## config.mk

```make
export PLATFORM = ihp-sg13g2
export DESIGN_NAME = mem_arbiter_flat
export DESIGN_NICKNAME = d
export VERILOG_FILES = /design/src/rtl/mem_arbiter_if.sv /design/src/rtl/mem_arbiter.sv /design/src/flat_wrapper.sv
export SDC_FILE = /design/constraint.sdc
export NUM_CORES = 1
export LEC_CHECK = 0
export ABC_AREA = 1
export BUFFER_PORTS_ARGS = -buffer_cell sg13g2_buf_2
export CAP_MARGIN = 20
export CORE_UTILIZATION = 50
export DETAILED_ROUTE_END_ITERATION = 7
export PLACE_DENSITY = 0.88
export SLEW_MARGIN = 20
export SYNTH_ARGS = -nofsm -noshare
export SYNTH_HDL_FRONTEND = slang
export SYNTH_SLANG_ARGS = --single-unit
```

## constraint.sdc

```tcl
create_clock -name clk -period 2.65 [get_ports clk]
set_input_delay 0.3975 -clock clk [delete_from_list [all_inputs] [get_ports clk]]
set_output_delay 0.3975 -clock clk [all_outputs]
set_load 0.1 [all_outputs]
```

## src/rtl/mem_arbiter_if.sv

```systemverilog
// mem_arbiter_if: bundles the fetch, load/store and memory-side signals of the
// two-port memory arbiter.
//   fetch:  f_req, f_addr -> ; <- f_rdata, f_ready
//   lsu:    l_req, l_we, l_addr, l_wdata -> ; <- l_rdata, l_ready
//   memory: <- mem_req, mem_we, mem_addr, mem_wdata ; mem_rdata, mem_ready ->
//   status: <- owner (0 = fetch, 1 = LSU), err (sticky timeout)
// slave  : arbiter view (drives grants, memory command and status)
// master : environment view (requesters plus memory)
interface mem_arbiter_if #(
  parameter int unsigned ADDR_WIDTH = 8,
  parameter int unsigned DATA_WIDTH = 8
);
  logic                  f_req;
  logic [ADDR_WIDTH-1:0] f_addr;
  logic [DATA_WIDTH-1:0] f_rdata;
  logic                  f_ready;

  logic                  l_req;
  logic                  l_we;
  logic [ADDR_WIDTH-1:0] l_addr;
  logic [DATA_WIDTH-1:0] l_wdata;
  logic [DATA_WIDTH-1:0] l_rdata;
  logic                  l_ready;

  logic                  mem_req;
  logic                  mem_we;
  logic [ADDR_WIDTH-1:0] mem_addr;
  logic [DATA_WIDTH-1:0] mem_wdata;
  logic [DATA_WIDTH-1:0] mem_rdata;
  logic                  mem_ready;

  logic                  owner;
  logic                  err;

  modport slave (
    input  f_req, f_addr, l_req, l_we, l_addr, l_wdata, mem_rdata, mem_ready,
    output f_rdata, f_ready, l_rdata, l_ready,
    output mem_req, mem_we, mem_addr, mem_wdata, owner, err
  );

  modport master (
    output f_req, f_addr, l_req, l_we, l_addr, l_wdata, mem_rdata, mem_ready,
    input  f_rdata, f_ready, l_rdata, l_ready,
    input  mem_req, mem_we, mem_addr, mem_wdata, owner, err
  );
endinterface

```

## src/rtl/mem_arbiter.sv

```systemverilog
// mem_arbiter: shares one memory port between the instruction fetch unit and
// the load/store unit. Round-robin grant in IDLE, transaction held in BUSY
// until mem_ready or watchdog expiry, one-cycle ready pulse in DONE.
// Ports:
//   clk  - clock
//   rst  - synchronous, active-low reset
//   bus  - mem_arbiter_if.slave (requester handshakes, memory port, owner, err)
// Parameters: ADDR_WIDTH, DATA_WIDTH, TIMEOUT (0 disables the watchdog).
module mem_arbiter #(
  parameter int unsigned ADDR_WIDTH = 8,
  parameter int unsigned DATA_WIDTH = 8,
  parameter int unsigned TIMEOUT    = 255
) (
  input  logic          clk,
  input  logic          rst,
  mem_arbiter_if.slave  bus
);

  localparam int unsigned WD_W = (TIMEOUT > 1) ? $clog2(TIMEOUT + 1) : 1;
  localparam logic [WD_W-1:0] WD_LIMIT = WD_W'(TIMEOUT);

  typedef enum logic [1:0] {
    IDLE,
    BUSY,
    DONE
  } state_t;

  state_t                state_q;
  logic                  mem_req_q;
  logic                  mem_we_q;
  logic [ADDR_WIDTH-1:0] mem_addr_q;
  logic [DATA_WIDTH-1:0] mem_wdata_q;
  logic [DATA_WIDTH-1:0] f_rdata_q;
  logic [DATA_WIDTH-1:0] l_rdata_q;
  logic                  f_ready_q;
  logic                  l_ready_q;
  logic                  owner_q;
  logic                  err_q;
  logic [WD_W-1:0]       wdog_q;

  logic grant_l;
  logic timeout_hit;

  // On a tie the requester that did not hold the port last time wins.
  assign grant_l     = bus.l_req && (!bus.f_req || !owner_q);
  assign timeout_hit = (TIMEOUT != 0) && (wdog_q == WD_LIMIT);

  always_ff @(posedge clk) begin
    if (!rst) begin
      state_q     <= IDLE;
      mem_req_q   <= 1'b0;
      mem_we_q    <= 1'b0;
      mem_addr_q  <= '0;
      mem_wdata_q <= '0;
      f_rdata_q   <= '0;
      l_rdata_q   <= '0;
      f_ready_q   <= 1'b0;
      l_ready_q   <= 1'b0;
      owner_q     <= 1'b1;
      err_q       <= 1'b0;
      wdog_q      <= '0;
    end else begin
      case (state_q)
        IDLE: begin
          if (bus.f_req || bus.l_req) begin
            if (grant_l) begin
              mem_addr_q  <= bus.l_addr;
              mem_we_q    <= bus.l_we;
              mem_wdata_q <= bus.l_wdata;
            end else begin
              mem_addr_q  <= bus.f_addr;
              mem_we_q    <= 1'b0;
              mem_wdata_q <= '0;
            end
            owner_q   <= grant_l;
            mem_req_q <= 1'b1;
            wdog_q    <= '0;
            state_q   <= BUSY;
          end
        end

        BUSY: begin
          if (bus.mem_ready || timeout_hit) begin
            mem_req_q <= 1'b0;
            mem_we_q  <= 1'b0;
            // Read data only on a real memory answer to a read; the ready
            // pulse is dropped if the owner withdrew its request meanwhile.
            if (owner_q) begin
              l_ready_q <= bus.l_req;
              if (bus.mem_ready && !mem_we_q) l_rdata_q <= bus.mem_rdata;
            end else begin
              f_ready_q <= bus.f_req;
              if (bus.mem_ready) f_rdata_q <= bus.mem_rdata;
            end
            if (!bus.mem_ready) err_q <= 1'b1;
            state_q <= DONE;
          end else if (wdog_q != '1) begin
            wdog_q <= wdog_q + 1'b1;
          end
        end

        DONE: begin
          f_ready_q <= 1'b0;
          l_ready_q <= 1'b0;
          state_q   <= IDLE;
        end

        default: state_q <= IDLE;
      endcase
    end
  end

  assign bus.mem_req   = mem_req_q;
  assign bus.mem_we    = mem_we_q;
  assign bus.mem_addr  = mem_addr_q;
  assign bus.mem_wdata = mem_wdata_q;
  assign bus.f_rdata   = f_rdata_q;
  assign bus.l_rdata   = l_rdata_q;
  assign bus.f_ready   = f_ready_q;
  assign bus.l_ready   = l_ready_q;
  assign bus.owner     = owner_q;
  assign bus.err       = err_q;

endmodule

```

## src/flat_wrapper.sv

```systemverilog
// flat-port wrapper written by rule: the top's interface ports become plain ports
module mem_arbiter_flat 
#(
  parameter int unsigned ADDR_WIDTH = 8,
  parameter int unsigned DATA_WIDTH = 8,
  parameter int unsigned TIMEOUT    = 255
)
  (clk, rst, bus_f_req, bus_f_addr, bus_l_req, bus_l_we, bus_l_addr, bus_l_wdata, bus_mem_rdata, bus_mem_ready, bus_f_rdata, bus_f_ready, bus_l_rdata, bus_l_ready, bus_mem_req, bus_mem_we, bus_mem_addr, bus_mem_wdata, bus_owner, bus_err);
  mem_arbiter_if #(.ADDR_WIDTH(ADDR_WIDTH), .DATA_WIDTH(DATA_WIDTH)) bus_i ();
  input  logic clk;
  input  logic rst;
  input wire logic [$bits(bus_i.f_req)-1:0] bus_f_req;
  input wire logic [$bits(bus_i.f_addr)-1:0] bus_f_addr;
  input wire logic [$bits(bus_i.l_req)-1:0] bus_l_req;
  input wire logic [$bits(bus_i.l_we)-1:0] bus_l_we;
  input wire logic [$bits(bus_i.l_addr)-1:0] bus_l_addr;
  input wire logic [$bits(bus_i.l_wdata)-1:0] bus_l_wdata;
  input wire logic [$bits(bus_i.mem_rdata)-1:0] bus_mem_rdata;
  input wire logic [$bits(bus_i.mem_ready)-1:0] bus_mem_ready;
  output wire logic [$bits(bus_i.f_rdata)-1:0] bus_f_rdata;
  output wire logic [$bits(bus_i.f_ready)-1:0] bus_f_ready;
  output wire logic [$bits(bus_i.l_rdata)-1:0] bus_l_rdata;
  output wire logic [$bits(bus_i.l_ready)-1:0] bus_l_ready;
  output wire logic [$bits(bus_i.mem_req)-1:0] bus_mem_req;
  output wire logic [$bits(bus_i.mem_we)-1:0] bus_mem_we;
  output wire logic [$bits(bus_i.mem_addr)-1:0] bus_mem_addr;
  output wire logic [$bits(bus_i.mem_wdata)-1:0] bus_mem_wdata;
  output wire logic [$bits(bus_i.owner)-1:0] bus_owner;
  output wire logic [$bits(bus_i.err)-1:0] bus_err;
  assign bus_i.f_req = bus_f_req;
  assign bus_i.f_addr = bus_f_addr;
  assign bus_i.l_req = bus_l_req;
  assign bus_i.l_we = bus_l_we;
  assign bus_i.l_addr = bus_l_addr;
  assign bus_i.l_wdata = bus_l_wdata;
  assign bus_i.mem_rdata = bus_mem_rdata;
  assign bus_i.mem_ready = bus_mem_ready;
  assign bus_f_rdata = bus_i.f_rdata;
  assign bus_f_ready = bus_i.f_ready;
  assign bus_l_rdata = bus_i.l_rdata;
  assign bus_l_ready = bus_i.l_ready;
  assign bus_mem_req = bus_i.mem_req;
  assign bus_mem_we = bus_i.mem_we;
  assign bus_mem_addr = bus_i.mem_addr;
  assign bus_mem_wdata = bus_i.mem_wdata;
  assign bus_owner = bus_i.owner;
  assign bus_err = bus_i.err;
  mem_arbiter #(.ADDR_WIDTH(ADDR_WIDTH), .DATA_WIDTH(DATA_WIDTH), .TIMEOUT(TIMEOUT)) u_core (.clk(clk), .rst(rst), .bus(bus_i));
endmodule
```

# Word-level counts from Yosys, hierarchy flattened
# Cells that the tools add are included.
dict set report word_totals {
  ff_bits 48
  in_bits 38
  elab_cells 66
  output_inout_bits 38
}
dict set report op_classes {
  n_addsub 1
  n_eq_ne 10
  bitwise 2
  n_reduce_logical 20
  muxes 21
}
# op count
set op_table {}
lappend op_table {{8-bit 2-to-1 mux} 5}
lappend op_table {{8-bit one-hot mux with 2 select lines} 1}
lappend op_table {{3-bit AND reduction} 4}
lappend op_table {{4-bit AND reduction} 3}
lappend op_table {{8-bit by 1-bit adder with 8-bit output, second input constant} 1}
lappend op_table {{8-bit equality test, second input constant} 1}
lappend op_table {{1-bit 2-to-1 mux} 8}
lappend op_table {{2-bit by 1-bit inequality test with 1-bit output, second input constant} 4}
lappend op_table {{8-bit inequality test, second input constant} 1}
lappend op_table {{1-bit one-hot mux with 2 select lines} 4}
lappend op_table {{2-bit 2-to-1 mux} 2}
lappend op_table {{2-bit inequality test, second input constant} 2}
lappend op_table {{2-bit one-hot mux with 2 select lines} 1}
lappend op_table {{2-bit AND reduction} 2}
lappend op_table {{2-bit nonzero test} 2}
lappend op_table {{1-bit logical NOT} 3}
lappend op_table {{1-bit logical OR} 3}
lappend op_table {{2-bit by 1-bit equality test with 1-bit output, second input constant} 1}
lappend op_table {{2-bit equality test, second input constant} 1}
lappend op_table {{1-bit logical AND} 2}
lappend op_table {{2-bit logical NOT} 1}
lappend op_table {{1-bit NOT} 2}

# Depth between registers and ports, before layout
# Gate-level depths: netlist of the first run.
dict set report logic_depth {
  word_depth 6
  ltp_mapped 9
  mapped_depth_nobuf 9
}

# Least setup slack after synthesis of the first run
# No wires, ideal clock.
dict set report synth_timing {
  path_type {register to register}
  start {register u_core.owner_q (netlist: u_core.bus.owner)}
  end {register u_core.l_rdata_q[6] (netlist: u_core.bus.l_rdata[6])}
  arrival_time_ps 1083
  path_stages_with_launch 7
  required_time_ps 2526
  path_buffers 2
  setup_ps 124
  slack_ps 1442
  period_less_slack_ps 1208
  cell_sequence {dfrbpq_1 nor2b_1 nand3_1 buf_4 buf_4 o21ai_1 a21oi_1}
}
dict set report synth_between {
  elab_chain_cells 1
}
# element line_no
set synth_rtl {}
lappend synth_rtl {{start: declaration} mem_arbiter.sv:37} ;# logic owner_q;
lappend synth_rtl {{start signal: assignment} mem_arbiter.sv:75} ;# owner_q <= grant_l;
lappend synth_rtl {{4-bit AND reduction (no source line)} n/a}
lappend synth_rtl {{end signal: assignment} mem_arbiter.sv:90} ;# if (bus.mem_ready && !mem_we_q) l_rdata_q <= bus.mem_rdata;
lappend synth_rtl {{end: declaration} mem_arbiter.sv:34} ;# logic [DATA_WIDTH-1:0] l_rdata_q;
# Every way passes these cells.
# A chain may end at the register's enable or synchronous reset.

# Worst setup path after layout of the first run
dict set report layout_timing {
  start {input bus_f_req}
  end {register u_core.mem_addr_q[6] (netlist: u_core.bus.mem_addr[6])}
}
dict set report layout_between {
  elab_chain_cells 4
  elab_cells_between_ends 6
  classes_between {1 x mux; 5 x reduce/logical}
}
# element line_no
set layout_rtl {}
lappend layout_rtl {{start: declaration} flat_wrapper.sv:12} ;# input wire logic [$bits(bus_i.f_req)-1:0] bus_f_req;
lappend layout_rtl {{1-bit logical NOT} mem_arbiter.sv:45} ;# assign grant_l = bus.l_req && (!bus.f_req || !owner_q);
lappend layout_rtl {{1-bit logical OR} mem_arbiter.sv:45}
lappend layout_rtl {{1-bit logical AND} mem_arbiter.sv:45}
lappend layout_rtl {{8-bit 2-to-1 mux} mem_arbiter.sv:66} ;# if (grant_l) begin
lappend layout_rtl {{end signal: assignment} mem_arbiter.sv:67} ;# mem_addr_q <= bus.l_addr;
lappend layout_rtl {{end signal: assignment} mem_arbiter.sv:71} ;# mem_addr_q <= bus.f_addr;
lappend layout_rtl {{end: declaration} mem_arbiter.sv:31} ;# logic [ADDR_WIDTH-1:0] mem_addr_q;
# Parallel ways exist; a longest one is shown, timed or not.

==> impl_metrics.tcl, run 1 <==
set metrics [dict create \
    status "complete, no violations" \
    netlist.area_leader.share_pct 56.9 \
    initial_core_util_pct 52.7 \
    vias_per_cell 5.11 \
    hpwl_mm 6.65 \
    cts_root_buf "buf_4" \
    setup_tns_ns 0 \
    ant_nets 0 \
    hold_ws_ns 0.290 \
    drv_fanout 0 \
    cts_resized 0 \
    dr.pass1.iters 4 \
    nWellTaps 0 \
    worstSetupStartpointType "input pin" \
    min_from "u_core.bus.l_rdata[5]$_SDFFE_PN0P_" \
    arrival_ns 1.52 \
    cts_tree "built" \
    worst_pin_slew_ns 0.226 \
    ys_ff_latch 48 \
    finalCritPeriodShare_pct 53.5 \
    insertion_delay_ns 0.22 \
    skew_ns 0.00438 \
    grt_max_degree 9 \
    p_leak_nw 186 \
    critical_path.max_stage_delay_ns 0.17 \
    multiInputGateArea_um2 1480 \
    antenna_found_initial 0 \
    ir_worst_vdd_uv 3390 \
    critPathRequiredTime_ns 2.75 \
    grt_overflow 0 \
    cts_setup_buffers 0 \
    rows 23 \
    crit_slowest_cell "buf_1" \
    clkTransAtPathRegs_ns 0.04 \
    synth_area_leaders "dfrbpq_1 (57%), a21oi_1 (8.8%), nor2_1 (8.3%)" \
    nFillCells 394 \
    synthCells 259 \
    slew_viol_final 0 \
    gp_congestion 0.554 \
    die_area_um2 15900 \
    grt_setup_unrepaired "no" \
    period_needed_ns 1.42 \
    die_w_um 126 \
    grt_util_all_layers_pct 7.37 \
    syn_avg_cell_area_um2 16.0 \
    worstSetupPathType "input pin to flip-flop" \
    relSlewSlack_pct 91.0 \
    cts_made_buffers 9 \
    area_growth_pct 27.8 \
    syn-cell-area_um2 4130 \
    max_freq_mhz 706 \
    wl_per_cell_um 20.5 \
    n_antenna_cell 0 \
    yosys.cell_types.count 23 \
    fp.coreArea_um2 7850 \
    yosys.area.top_type "dfrbpq_1" \
    regArea_um2 2350 \
    vias 2030 \
    synth_warnings 1 \
    clock-sinks 48 \
    drt_iter0_markers 118 \
    worstHoldPathType "flip-flop to flip-flop" \
    port_buffers 75 \
    clockBufferDepth 2 \
    drive_gt1_share_pct 24.2 \
    yosysSeqAreaShare_pct 56.9 \
    htreeDepth 3 \
    nets 437 \
    first_global_vias 2149 \
    ys.flop_type "dfrbpq_1" \
    hold_violations 0 \
    cp-end-kind "flip-flop" \
    worstPathMaxFanout 8 \
    path_cells "buf_2, nor2_1, nor2_1, nand2_1, buf_1, buf_1, buf_1, nor3_1, a21oi_1, nor2_1" \
    hold_buffers 0 \
    cap_violations 0 \
    drc_errors 0 \
    grt_pass1_wl_mm 12.9 \
    postRouteWirelength_mm 8.12 \
    finalSetupViolCount 0 \
    powerDensity_nw_per_um2 302 \
    startpoint "bus_f_req" \
    r2r-start "u_core.wdog_q[0]$_SDFFE_PN0P_" \
    die_h_um 126 \
    io_pins 76 \
]
==> logic make-up after synthesis <==
logic type | Yosys count | synth area share [%]
DFF | 48 | 56.9
AOI/OAI and AO/OA | 67 | 15.3
and+or+nand+nor | 104 | 20.5
buffers and inverters | 39 | 7.11
other | 1 | 0.176
==> routing by layer <==
layer / wire length, um / track usage [%] / part of all wire [%]
Metal5: 0 / 0 / 0
Metal4: 137 / 0 / 1.7
Metal3: 3750 / 11.9 / 46
Metal2: 4230 / 18.3 / 52
==> layout by cell type (no fill, tap or decap) <==
| cell | Yosys | routed |
|---|---|---|
| a21oi_1 | 40 | 40 |
| dfrbpq_1 | 48 | 48 |
| nand2_2 | 4 | 4 |
| nor3_2 | 1 | 1 |
| nand2b_1 | 3 | 3 |
| inv_2 | 3 | 3 |
| tiehi | 1 | 48 |
| nand4_1 | 1 | 1 |
| nor2_1 | 47 | 47 |
| nor3_1 | 13 | 13 |
| buf_4 | 3 | 9 |
| o21ai_1 | 17 | 17 |
| nand3_1 | 9 | 9 |
| and3_1 | 1 | 1 |
| a22oi_1 | 8 | 8 |
| buf_1 | 7 | 19 |
| nor2_2 | 2 | 2 |
| inv_1 | 24 | 24 |
| nand2_1 | 19 | 19 |
| a21oi_2 | 2 | 2 |
| and2_1 | 1 | 1 |
| buf_2 | 0 | 75 |
| nor2b_1 | 3 | 3 |
==> cells in the mapped netlist (3+ instances only) <==
cell / number
nor2_1: 47
nand2b_1: 3
nand2_2: 4
a21oi_1: 40
nor3_1: 13
buf_4: 3
inv_1: 24
nand2_1: 19
nor2b_1: 3
buf_1: 7
a22oi_1: 8
inv_2: 3
nand3_1: 9
dfrbpq_1: 48
o21ai_1: 17
==> critical path, delay by kind of cell <==
kind	cells	cell delay (ns)
compound gates	1	0.07
simple gates	5	0.49
buf+inv	4	0.56
==> where the power goes <==
part | internal (mW) | switching [mW]
clock network | 0.125 | 0.142
registers | 1.03 | 0.0155
logic | 0.0660 | 0.219
total | 1.22 | 0.377
==> sequential cells by signal, indices dropped and copies added, names as in the netlist <==
name	cells
u_core.wdog_q	8
u_core.bus.mem_we	1
u_core.bus.mem_wdata	8
u_core.bus.err	1
u_core.bus.mem_req	1
u_core.bus.f_rdata	8
u_core.bus.owner	1
u_core.bus.l_ready	1
u_core.bus.l_rdata	8
u_core.state_q	2
u_core.bus.f_ready	1
u_core.bus.mem_addr	8
==> per-stage QoR <==
stage | cell area (um2) | utilization, % | instances | worst slack (ns) | power, mW
after global placement | 5150 | 65.7 | 388 | 1.09 | 1.33
after detailed placement | 5150 | 65.7 | 388 | 1.02 | 1.34
final | 5280 | 67.3 | 397 | 1.23 | 1.60
after CTS | 5280 | 67.3 | 397 | 1.26 | 1.61
after global routing | 5280 | 67.3 | 397 | 1.11 | 1.65
after floorplan | 4470 | - | 306 | 1.44 | 1.27
==> final timing paths <==
path                                              end  slack, ns  cells after the start
hold / removal     u_core.bus.l_rdata[5]$_SDFFE_PN0P_       0.29                      2
hold reg to reg    u_core.bus.l_rdata[5]$_SDFFE_PN0P_       0.29                      2
setup reg to reg        u_core.wdog_q[4]$_SDFFE_PN0P_       1.31                      8
setup / recovery  u_core.bus.mem_addr[6]$_SDFFE_PN0P_       1.23                     10
==> layout make-up <==
cell class | count | share of cell area [%]
Multi-Input combinational cell | 171 | 28.0
Clock buffer | 9 | 2.47
Timing Repair Buffer | 94 | 15.5
Sequential cell | 48 | 44.5
Tie cell | 48 | 6.60
Inverter | 27 | 2.89
Power figures use the tool's default switching activity.
==> inputs of run 2 (changes only) <==
clock period = 1.4 ns   (was 2.65 ns; I/O delays follow)
==> run 2 against run 1 <==
  * Clock skew decreased by 0.0012 ns
  * Register-to-register slack worse by 1.1 ns
  * First-iteration DRC count up 14%
  * Final cell count up 0.50%
  * Power increased by 90%
  * Final area grew 0.27%
  * Via count increased by 1.1%
  * Core utilization rose by 0.19 points
  * Critical path depth is 3 lower
  * Sequential power increased by 89%
  * Sequential cell count unchanged
  * Count of clock-buffer cells in the layout stayed put
  * Critical endpoint is now u_core.bus.f_rdata[5]$_SDFFE_PN0P_
  * Largest power group unchanged
==> impl_metrics.tcl, run 2 (same netlist as run 1, synthesis figures left out) <==
set metrics [dict create \
    clock-sinks 48 \
    skew_ns 0.00322 \
    wl_per_cell_um 20.9 \
    grt_util_all_layers_pct 7.47 \
    drc_errors 0 \
    cts_setup_buffers 0 \
    layout_commonest_cell "buf_2" \
    drive_gt1_share_pct 24.1 \
    clkTransAtPathRegs_ns 0.05 \
    setup_tns_ns 0 \
    htreeDepth 3 \
    drt_iter0_markers 134 \
    worstSetupStartpointType "flip-flop" \
    worstPathMaxFanout 8 \
    io_pins 76 \
    ant_nets 0 \
    power_mw 3.03 \
    grt_overflow 0 \
    critical_path.max_stage_delay_ns 0.22 \
    cp-end-kind "flip-flop" \
    insertion_delay_ns 0.23 \
    finalSetupViolCount 0 \
    finalCritPeriodShare_pct 88.1 \
    hpwl_mm 6.71 \
    powerDensity_nw_per_um2 572 \
    dr.pass1.iters 4 \
    period_needed_ns 1.23 \
    fp.coreArea_um2 7850 \
    cts_resized 0 \
    n_antenna_cell 0 \
    worst_pin_slew_ns 0.228 \
    cap_violations 0 \
    crit_slowest_cell "dfrbpq_1" \
    max_freq_mhz 811 \
    grt_pass1_wl_mm 12.9 \
    worstHoldPathType "input pin to flip-flop" \
    final_cell_mix "buf_2 (75), dfrbpq_1 (48), tiehi (48)" \
    drv_fanout 0 \
    cts_made_buffers 9 \
    hold_violations 0 \
    hold_buffers 0 \
    die_area_um2 15900 \
    nFillCells 393 \
    nets 439 \
    vias_per_cell 5.14 \
    pre_cts_ws_ns 0.212 \
    vias 2052 \
    area_growth_pct 28.1 \
    worstSetupPathType "flip-flop to flip-flop" \
    slew_viol_final 0 \
    postRouteWirelength_mm 8.33 \
    cts_root_buf "buf_4" \
    relSlewSlack_pct 90.9 \
    grt_setup_unrepaired "no" \
    finalWorstSetupSlack_ns 0.167 \
    critPathRequiredTime_ns 1.51 \
    ir_worst_vdd_uv 4230 \
    gp_congestion 0.552 \
    status "complete, no violations" \
    die_h_um 126 \
    nWellTaps 0 \
    first_global_vias 2125 \
    antenna_found_initial 0 \
    die_w_um 126 \
    arrival_ns 1.34 \
    path_cells "nor2_2, inv_2, nor2_1, nand2_2, buf_1, o21ai_1, a21oi_1" \
    rows 23 \
    port_buffers 75 \
    clockBufferDepth 2 \
    p_leak_nw 185 \
    initial_core_util_pct 52.7 \
    cts_tree "built" \
    grt_max_degree 9 \
]
run 2: layout make-up:
cell class	instances	area (um2)	share of cell area [%]
Clock buffer	9	131	2.47
Sequential cell	48	2350	44.4
Inverter	27	152	2.88
Timing Repair Buffer	96	833	15.7
Multi-Input combinational cell	171	1480	28.0
Tie cell	48	348	6.58
run 2: final timing paths:
| kind | startpoint | end | slack (ns) | cells after the start |
|---|---|---|---|---|
| max | u_core.state_q[1]$_SDFFE_PN0P_ | u_core.bus.f_rdata[5]$_SDFFE_PN0P_ | 0.17 | 7 |
| min reg2reg | u_core.bus.f_rdata[2]$_SDFFE_PN0P_ | u_core.bus.f_rdata[2]$_SDFFE_PN0P_ | 0.29 | 2 |
| min | bus_l_wdata[6] | u_core.bus.mem_wdata[6]$_SDFFE_PN0P_ | 0.17 | 3 |
| max reg2reg | u_core.state_q[1]$_SDFFE_PN0P_ | u_core.bus.f_rdata[5]$_SDFFE_PN0P_ | 0.17 | 7 |
run 2: power breakdown:
part,internal [mW],switching (mW)
registers,1.95,0.0283
logic,0.126,0.417
clock network,0.236,0.275
total,2.31,0.721
run 2: critical path: cells and delay by family (launching register included):
kind | cells | cell delay [ns]
simple gates | 3 | 0.44
compound gates | 2 | 0.18
buf+inv | 2 | 0.27
flops | 1 | 0.22
run 2: per-stage QoR:
stage                     cells  utilization (%)  area, um2  hold WS [ns]
after floorplan             306                -       4470         0.279
after global placement      390             65.8       5170         0.275
after detailed placement    390             65.8       5170         0.279
after CTS                   399             67.5       5300         0.162
after global routing        399             67.5       5300         0.154
final                       399             67.5       5300         0.174
run 2: metal layers:
metal   GRT usage [%]  share of wire [%]  wire length [um]
Metal5              0                  0                 0
Metal4              0                2.7               225
Metal3           11.7                 45              3780
Metal2           19.0                 52              4320
==> inputs of run 3 (changes only) <==
==> constraint.sdc (replaced) <==
create_clock -name clk -period 1.4 [get_ports clk]
set_input_delay 0.14 -clock clk [delete_from_list [all_inputs] [get_ports clk]]
set_output_delay 0.14 -clock clk [all_outputs]
set_load 0.1 [all_outputs]
==> run 3 against run 2 <==
  * Sequential share of layout area down 0.17 points
  * Wire length down 1.9%
  * First-iteration DRC count up 9.7%
  * Register-to-register slack worse by 0.04 ns
  * Worst setup slack worse by 0.039 ns
  * Power about the same
  * Core utilization up 0.25 points
  * Critical path depth unchanged
  * Highest routed layer unchanged
==> impl_metrics.tcl, run 3 (same netlist as run 1, synthesis figures left out) <==
set metrics [dict create \
    final_cells 400 \
    hpwl_mm 6.71 \
    ant_nets 0 \
    finalSetupViolCount 0 \
    power_mw 3.03 \
    finalCritPeriodShare_pct 90.8 \
    dp.cells 390 \
    area_growth_pct 28.6 \
    critPathRequiredTime_ns 1.50 \
    pre_cts_ws_ns 0.144 \
    reg2reg_to "u_core.wdog_q[4]$_SDFFE_PN0P_" \
    cp-end-kind "flip-flop" \
    grt_setup_unrepaired "no" \
    hold_ws_ns 0.102 \
    nWellTaps 0 \
    drive_gt1_share_pct 25.0 \
    worstPathMaxFanout 7 \
    placed_cell_area_um2 5180 \
    cap_violations 0 \
    worstSetupStartpointType "flip-flop" \
    htreeDepth 3 \
    clockBufferDepth 2 \
    slew_viol_final 0 \
    grt_overflow 0 \
    powerDensity_nw_per_um2 571 \
    die_area_um2 15900 \
    cts_made_buffers 9 \
    period_needed_ns 1.27 \
    p_leak_nw 183 \
    drt_iter0_markers 147 \
    max_freq_mhz 786 \
    hold_buffers 0 \
    port_buffers 75 \
    setup_tns_ns 0 \
    worstHoldPathType "input pin to flip-flop" \
    nets 440 \
    skew_ns 0.00244 \
    drv_fanout 0 \
    grt_max_degree 9 \
    ir_worst_vdd_uv 8200 \
    rows 23 \
    arrival_ns 1.37 \
    dr.pass1.iters 4 \
    final_util_pct 67.8 \
    r2r-start "u_core.wdog_q[0]$_SDFFE_PN0P_" \
    relSlewSlack_pct 90.9 \
    cts_setup_buffers 0 \
    drc_errors 0 \
    die_w_um 126 \
    n_antenna_cell 0 \
    final_cell_mix "buf_2 (78), dfrbpq_1 (48), tiehi (48)" \
    cts_tree "built" \
    critPathCapture "u_core.wdog_q[4]$_SDFFE_PN0P_" \
    vias_per_cell 5.14 \
    wl_per_cell_um 20.4 \
    io_pins 76 \
    vias 2057 \
    layout_commonest_cell "buf_2" \
    nFillCells 401 \
    first_global_vias 2119 \
    reg2reg_depth 7 \
    finalWorstSetupSlack_ns 0.128 \
    grt_pass1_wl_mm 13.0 \
    clock-sinks 48 \
    cts_resized 0 \
    initial_core_util_pct 52.7 \
    cts_root_buf "buf_4" \
    clkTransAtPathRegs_ns 0.05 \
    postRouteWirelength_mm 8.17 \
    worst_pin_slew_ns 0.228 \
    grt_util_all_layers_pct 7.50 \
    hold_violations 0 \
    startpoint "u_core.wdog_q[0]$_SDFFE_PN0P_" \
    insertion_delay_ns 0.23 \
    die_h_um 126 \
    r2r_slack_ns 0.13 \
    gp_congestion 0.553 \
    status "complete, no violations" \
    fp.coreArea_um2 7850 \
    finalInstanceArea_um2 5320 \
    worstSetupPathType "flip-flop to flip-flop" \
    antenna_found_initial 0 \
]
[run 3: cell count changes in the layout (fill, tap and decap cells not counted), sizes merged]
cell  previous run  this run
buf            105       106
[run 3: worst max-delay path: stages (launching register included)]
cell and delay (ns):
dfrbpq_1 0.22, nand2_2 0.09, nor3_2 0.14, nand4_1 0.22, nand2_2 0.13, buf_1 0.16
nand3_1 0.09, a21oi_1 0.09
[run 3: layout make-up]
type	instances	area, um2	share of cell area [%]
clock buffers	9	131	2.46
inverters	27	152	2.87
multi-input cells	171	1480	27.8
flip-flops and latches	48	2350	44.2
tie cells	48	348	6.55
repair buffers	97	853	16.0
[run 3: power breakdown]
group	internal [mW]	switching, mW	total (mW)
sequential	1.95	0.0278	1.98
clock	0.236	0.276	0.512
combinational	0.130	0.416	0.545
total	2.31	0.719	3.03
[run 3: worst min path at each step]
stage / startpoint / endpoint / slack (ns) / depth (start not counted)
floorplan: rst / u_core.wdog_q[7]$_SDFFE_PN0P_ / 0.23 / 2
global placement: u_core.bus.l_rdata[5]$_SDFFE_PN0P_ / u_core.bus.l_rdata[5]$_SDFFE_PN0P_ / 0.28 / 2
detailed placement: u_core.bus.l_rdata[6]$_SDFFE_PN0P_ / u_core.bus.l_rdata[6]$_SDFFE_PN0P_ / 0.28 / 2
CTS: bus_l_wdata[4] / u_core.bus.mem_wdata[4]$_SDFFE_PN0P_ / 0.09 / 3
global route: bus_l_wdata[5] / u_core.bus.mem_wdata[5]$_SDFFE_PN0P_ / 0.08 / 3
finish: bus_l_wdata[1] / u_core.bus.mem_wdata[1]$_SDFFE_PN0P_ / 0.10 / 3
[run 3: metal layers]
layer	up-vias	GRT usage, %	wire length [um]
Metal5	-	0	0
Metal4	0	0	201
Metal3	38	11.5	3660
Metal2	893	19.5	4300
Metal1	1126	-	-
